### src/rtl/alu_sequencer.sv
// alu_sequencer: runs a W-bit operation (W = 8*BYTES) through an external
// 8-bit ALU one byte per cycle, least significant byte first, chaining the
// carry between passes.
//
// Optional feature: define ALU_SEQ_FLAGS_EN to keep a flags register loaded
// from rsp_status on every response handshake. With it, req_use_flag_carry
// selects flags[0] as the byte-0 carry. Without it, flags is tied to 0 and
// req_use_flag_carry is ignored.
//
// Ports
//   clk, reset            : single clock, async active-high reset
//   req_valid/req_ready   : request handshake
//   req_a, req_b          : W-bit operands
//   req_lut, req_enable_a : ALU function code / active-low A enable (passed through)
//   req_carry_in          : carry into byte 0
//   req_use_flag_carry    : use stored carry flag as byte-0 carry
//   alu_a, alu_b, alu_lut, alu_enable_a, alu_carry_in : drive the 8-bit ALU
//   alu_q, alu_status     : ALU result / {ovf, neg, zero, carry}
//   rsp_valid/rsp_ready   : response handshake
//   rsp_q, rsp_status     : W-bit result / {ovf, neg, all-bytes-zero, carry}
//   flags                 : last handshaken rsp_status (feature build only)
//
// State table
//   IDLE | ready for a request, ALU inputs parked
//   RUN  | one ALU pass per cycle, byte index idx
//   DONE | response held until rsp_ready
module alu_sequencer #(
  parameter int BYTES = 2,
  localparam int W = 8 * BYTES
) (
  input  logic         clk,
  input  logic         reset,
  input  logic         req_valid,
  output logic         req_ready,
  input  logic [W-1:0] req_a,
  input  logic [W-1:0] req_b,
  input  logic [3:0]   req_lut,
  input  logic         req_enable_a,
  input  logic         req_carry_in,
  input  logic         req_use_flag_carry,
  output logic [7:0]   alu_a,
  output logic [7:0]   alu_b,
  output logic [3:0]   alu_lut,
  output logic         alu_enable_a,
  output logic         alu_carry_in,
  input  logic [7:0]   alu_q,
  input  logic [3:0]   alu_status,
  output logic         rsp_valid,
  input  logic         rsp_ready,
  output logic [W-1:0] rsp_q,
  output logic [3:0]   rsp_status,
  output logic [3:0]   flags
);

  typedef enum logic [1:0] {IDLE, RUN, DONE} state_t;

  localparam logic [1:0] LAST_IDX = 2'(BYTES - 1);

  state_t      state, next_state;
  logic [1:0]  idx;
  logic [W-1:0] a_q, b_q;
  logic [3:0]  lut_q;
  logic        ena_q;
  logic        cin0_q;
  logic        carry_q;
  logic        zero_q;
  logic        zero_now;
  logic        cin_sel;

`ifdef ALU_SEQ_FLAGS_EN
  assign cin_sel = req_use_flag_carry ? flags[0] : req_carry_in;

  always_ff @(posedge clk or posedge reset) begin
    if (reset) begin
      flags <= '0;
    end else if (state == DONE && rsp_ready) begin
      flags <= rsp_status;
    end
  end
`else
  logic unused_use_flag_carry;
  assign unused_use_flag_carry = req_use_flag_carry;
  assign cin_sel = req_carry_in;
  assign flags   = '0;
`endif

  // Zero is only true for the whole word if every byte pass reported zero.
  assign zero_now = alu_status[1] & ((idx == 2'd0) ? 1'b1 : zero_q);

  always_ff @(posedge clk or posedge reset) begin
    if (reset) begin
      state <= IDLE;
    end else begin
      state <= next_state;
    end
  end

  always_comb begin
    next_state   = state;
    req_ready    = 1'b0;
    rsp_valid    = 1'b0;
    alu_a        = '0;
    alu_b        = '0;
    alu_lut      = '0;
    alu_enable_a = 1'b1;
    alu_carry_in = 1'b0;
    case (state)
      IDLE: begin
        req_ready = 1'b1;
        if (req_valid) next_state = RUN;
      end
      RUN: begin
        alu_a        = a_q[8*idx +: 8];
        alu_b        = b_q[8*idx +: 8];
        alu_lut      = lut_q;
        alu_enable_a = ena_q;
        alu_carry_in = (idx == 2'd0) ? cin0_q : carry_q;
        if (idx == LAST_IDX) next_state = DONE;
      end
      DONE: begin
        rsp_valid = 1'b1;
        if (rsp_ready) next_state = IDLE;
      end
      default: next_state = IDLE;
    endcase
  end

  always_ff @(posedge clk or posedge reset) begin
    if (reset) begin
      a_q        <= '0;
      b_q        <= '0;
      lut_q      <= '0;
      ena_q      <= 1'b1;
      cin0_q     <= 1'b0;
      idx        <= '0;
      carry_q    <= 1'b0;
      zero_q     <= 1'b0;
      rsp_q      <= '0;
      rsp_status <= '0;
    end else begin
      case (state)
        IDLE: begin
          if (req_valid) begin
            a_q    <= req_a;
            b_q    <= req_b;
            lut_q  <= req_lut;
            ena_q  <= req_enable_a;
            cin0_q <= cin_sel;
            idx    <= '0;
          end
        end
        RUN: begin
          rsp_q[8*idx +: 8] <= alu_q;
          carry_q <= alu_status[0];
          zero_q  <= zero_now;
          idx     <= idx + 2'd1;
          if (idx == LAST_IDX) begin
            rsp_status <= {alu_status[3], alu_status[2], zero_now, alu_status[0]};
          end
        end
        default: ;
      endcase
    end
  end

endmodule

### config.mk
export PLATFORM = ihp-sg13g2
export DESIGN_NAME = alu_sequencer
export DESIGN_NICKNAME = d
export VERILOG_FILES = /design/src/rtl/alu_sequencer.sv
export SDC_FILE = /design/constraint.sdc
export NUM_CORES = 1
export LEC_CHECK = 0
export ABC_AREA = 1
export BUFFER_PORTS_ARGS = -buffer_cell sg13g2_buf_1
export CAP_MARGIN = 15
export CORE_ASPECT_RATIO = 0.7
export CORE_UTILIZATION = 40
export DETAILED_ROUTE_END_ITERATION = 8
export PLACE_DENSITY = 0.66
export SLEW_MARGIN = 0
export SYNTH_ARGS = -nofsm -noshare
export SYNTH_HDL_FRONTEND = slang
export SYNTH_SLANG_ARGS = --single-unit
### constraint.sdc
create_clock -name clk -period 1.85 [get_ports clk]
set_clock_uncertainty 0.15 [all_clocks]
set_input_delay 0.2775 -clock clk [delete_from_list [all_inputs] [get_ports clk]]
set_output_delay 0.2775 -clock clk [all_outputs]
set_load 0.05 [all_outputs]
# Yosys cells after proc, flatten, opt, wreduce, memory -nomap -nowiden
# Index checks and enable logic that the tools add are counted.
# W data, S select, Z words.
[word_totals]
input_bits = 55
output_inout_bits = 48
word_cells = 47
reg_bits = 64
[classes]
eq_ne = 6
n_mux = 16
reduce_logical = 7
shift = 4
addsub = 2
bitwise_logic = 1
[ops]
columns = ["op", "n"]
rows = [
  ["$neg A5 Y34", 1],
  ["$shift A8 B34 Y16 const A", 1],
  ["$shiftx A8 B34 Y16", 1],
  ["$shiftx A16 B6 Y8", 2],
  ["$bwmux W16", 1],
  ["$mux W8", 2],
  ["$mux W2", 4],
  ["$mux W1", 6],
  ["$ne A2 B2 Y1 const B", 3],
  ["$pmux W2 S3", 1],
  ["$reduce_and A2 Y1", 3],
  ["$eq A2 B1 Y1 const B", 2],
  ["$logic_not A2 Y1", 2],
  ["$mux W4", 1],
  ["$pmux W2 S2", 1],
  ["$reduce_and A3 Y1", 1],
  ["$add A2 B1 Y2 const B", 1],
  ["$eq A2 B2 Y1 const B", 1],
  ["$reduce_bool A2 Y1", 1],
  ["$and A1 B1 Y1", 1],
]

# Depth between registers and ports, before layout
[depth]
ltp_word = 3
ltp_mapped = 6

# Worst setup path after synthesis
# OpenSTA, ideal clock, no wires.
[synth_path]
kind = "reg2out"
from = "register state[0]"
to = "output alu_a[0]"
path_stages_with_launch = 6
slack_ps = 428
path_buffers = 1
arrival_ps = 995
path_cell_list = "dfrbpq_1 > inv_1 > nor2_2 > nand2_2 > buf_4 > o21ai_1"
[synth_via]
elab_chain_cells = 2
[synth_lines]
columns = ["element", "line", "text"]
rows = [
  ["start: declaration", "59", "state_t state, next_state;"],
  ["start signal: assignment", "94", "state <= next_state;"],
  ["$eq A2 B1 Y1", "107", "case (state)"],
  ["$mux W8", "107", ""],
  ["end: declaration", "41", "output logic [7:0] alu_a,"],
]
# Every way passes these cells.

# Worst setup path in the final report
[layout_path]
from = "register idx[0]"
to = "output alu_b[1]"
[layout_via]
elab_chain_cells = 2
[layout_lines]
columns = ["element", "line", "text"]
rows = [
  ["start: declaration", "60", "logic [1:0] idx;"],
  ["start signal: assignment", "156", "idx <= idx + 2'd1;"],
  ["$shiftx A16 B6 Y8", "114", "alu_b = b_q[8*idx +: 8];"],
  ["$mux W8", "107", ""],
  ["end: declaration", "42", "output logic [7:0] alu_b,"],
]
# Every way passes these cells.

==> impl_metrics.tcl <==
set metrics [dict create \
    status "complete, but fails checks" \
    failed_checks "fanout limit" \
    num_rows 24 \
    worst_pin_slew_ns 0.2339 \
    root_buffer "buf_4" \
    nWellTaps 0 \
    dieWidth_um 170.6 \
    drt_iter0_drc 121 \
    area_delta_synth_final_pct 42.69 \
    busiest_layer "Metal2" \
    antenna_left 0 \
    ys_seq_area_share_pct 60.87 \
    cp_max_fo 5 \
    ys_ff_latch 64 \
    multiInputGateArea_mm2 0.001501 \
    place_inst 439 \
    start_util_pct 41.95 \
    grt_overflow_total 0 \
    cts-buffers-inserted 17 \
    p_int_uw 4185 \
    holdCritPathClass "primary input to flip-flop" \
    htreeDepth 4 \
    fillers 655 \
    die_y_um 129.9 \
    ir_drop_uv 13240 \
    regArea_mm2 0.003135 \
    crit_start "idx[0]$_DFFE_PP0P_" \
    required_ns 1.42 \
    total_power_uw 6434 \
    clkPwrFrac_pct 15.8 \
    route.detailed.drc 0 \
    r2r_start "state[0]$_DFFE_PP0P_" \
    metal2_usage_pct 16.54 \
    drv_fanout 1 \
    layout_commonest_cell "buf_1" \
    grt_max_degree 17 \
    switching_share_pct 34.94 \
    dr.pass1.iters 4 \
    cts_tree "built" \
    period_needed_ns 1.715 \
    path_clk_slew_ns 0.03 \
    dp_worst_setup_slack_ns 0.3037 \
    setup.worst_path.class "flip-flop to output pin" \
    dr_wl_metal4_um 66 \
    reg2regPathDepth 6 \
    io_buffers 97 \
    switchingPower_uw 2248 \
    finalCritPeriodShare_pct 92.70 \
    fin_cells 510 \
    antenna_cells 0 \
    syn_area_per_cell_um2 16.15 \
    syn_area_mm2 0.005151 \
    setup_violations 0 \
    vias_per_cell 5.043 \
    grt_pass1_wl_mm 17.55 \
    drv_cap 0 \
    synth.distinct_cells 18 \
    seq_power_share_pct 46.1 \
    grt.metal4_usage_pct 0 \
    relSlewSlack_pct 90.67 \
    metal3_usage_pct 12.02 \
    holdPathStages 4 \
    grt_pass1_vias 2737 \
    grt_use_total_pct 7.047 \
    pwr-share-comb_pct 38.1 \
    die-area_mm2 0.02217 \
    fin_nets 567 \
    power_density_mw_per_mm2 875.3 \
    arrival_ns 1.29 \
    syn_inst 319 \
    rsz0062_at_grt "false" \
    startpoint_type "flip-flop" \
    wirelength_mm 11.23 \
    final_cell_mix "buf_1, dfrbpq_1, nand2_1, o21ai_1, inv_1" \
    antenna_found_initial 0 \
    fp.coreArea_mm2 0.01228 \
    wl_per_cell_um 22.03 \
    finalWeightedCongestion 0.5200 \
    setup_ws_ns 0.1350 \
    clk_latency_ns 0.33 \
    wl_metal2_mm 5.956 \
    drive_gt1_share_pct 7.647 \
    vias 2572 \
    cts_buffer_depth 2 \
    post-dp-hpwl_mm 8.240 \
    clkSinkCount 64 \
    hold_viol 0 \
    min_from "req_valid" \
    p_leak_uw 0.3641 \
    wl_metal3_mm 5.211 \
    utilization_pct 59.86 \
    max_freq_mhz 583.1 \
    yosysWarnings 1 \
    io_pins 103 \
    cp-end-kind "output pin" \
    maxSlewViolCount 0 \
    setup_tns_ns 0 \
]
power by group through the flow:
| stage | clock network, uW | logic [uW] | registers, uW |
|---|---|---|---|
| 6_report | 1020 | 2450 | 2970 |
| 5_1_grt | 1100 | 2670 | 3010 |
| 2_1_floorplan | 0 | 1330 | 3280 |
| 3_3_place_gp | 0 | 2330 | 2960 |
| 4_1_cts | 1030 | 2440 | 2970 |
| 3_5_place_dp | 0 | 2370 | 2980 |
worst max-delay path, stage by stage, from the launching register on:
cell and delay, ns:
dfrbpq_1 0.23, nand2_1 0.09, nor2_2 0.13, buf_1 0.15
nand2_1 0.08, o21ai_1 0.05, buf_1 0.22
through the flow:
step | hold slack, ns | cell area (um2)
floorplan | 0.1180 | 5173
global placement | 0.1275 | 6080
detailed placement | 0.1294 | 6080
CTS | 0.08531 | 7308
global route | 0.1091 | 7350
finish | 0.1004 | 7350
metal layers:
layer   part of all wire, %  vias to the layer above
Metal1                    -                     1421
Metal2                   53                     1133
Metal3                   46                       18
Metal4                 0.59                        0
Metal5                    0                        -
path summary, 6_finish.rpt:
kind,endpoint,slack [ns]
min in group asynchronous,b_q[11]$_DFFE_PP0P_,0.14
max in group asynchronous,rsp_q[12]$_DFFE_PP0P_,1.00
hold / removal,idx[0]$_DFFE_PP0P_,0.10
hold reg to reg,b_q[12]$_DFFE_PP0P_,0.14
setup / recovery,alu_b[1],0.14
setup reg to reg,rsp_q[14]$_DFFE_PP0P_,0.67
cell families after synthesis:
| logic type | synth area share (%) |
|---|---|
| AND/OR/NAND/NOR | 14.93 |
| AO/OA/AOI/OAI | 14.12 |
| buffers and inverters | 9.933 |
| flip-flops | 60.87 |
| other | 0.1409 |
state kept, by name, summed over array words and instances (netlist names):
register    cells
state           2
rsp_status      4
cin0_q          1
idx             2
lut_q           4
carry_q         1
rsp_q          16
a_q            16
zero_q          1
ena_q           1
b_q            16
timing repair:
action / CTS / global route
setup buffers: 0 / 3
endpoints found under the setup margin: 12 / 14
endpoints found under the hold margin: 60 / 0
resized for setup: 1 / 5
pin swaps: 0 / 3
hold buffers: 51 / 0
gates cloned: 0 / 0
final cells by class:
| cell class | instances | area share, % |
|---|---|---|
| sequential | 64 | 42.66 |
| clock buffer | 17 | 5.332 |
| tie | 4 | 0.3950 |
| multi-input combinational | 181 | 20.41 |
| inverter | 55 | 4.147 |
| timing repair buffer | 189 | 27.06 |
cells in the mapped netlist (all sizes together):
cell	n	area share, %
nand2	65	9.5
dfrbpq	64	61
o21ai	57	10
inv	55	5.9
nor2	32	4.7
a21oi	22	3.9
buf	18	4.0
nand3	2	0.35
a22oi	1	0.21
nand2b	1	0.18
nor2b	1	0.18
tielo	1	0.14
No activity file was read; power rests on OpenSTA's default activity.
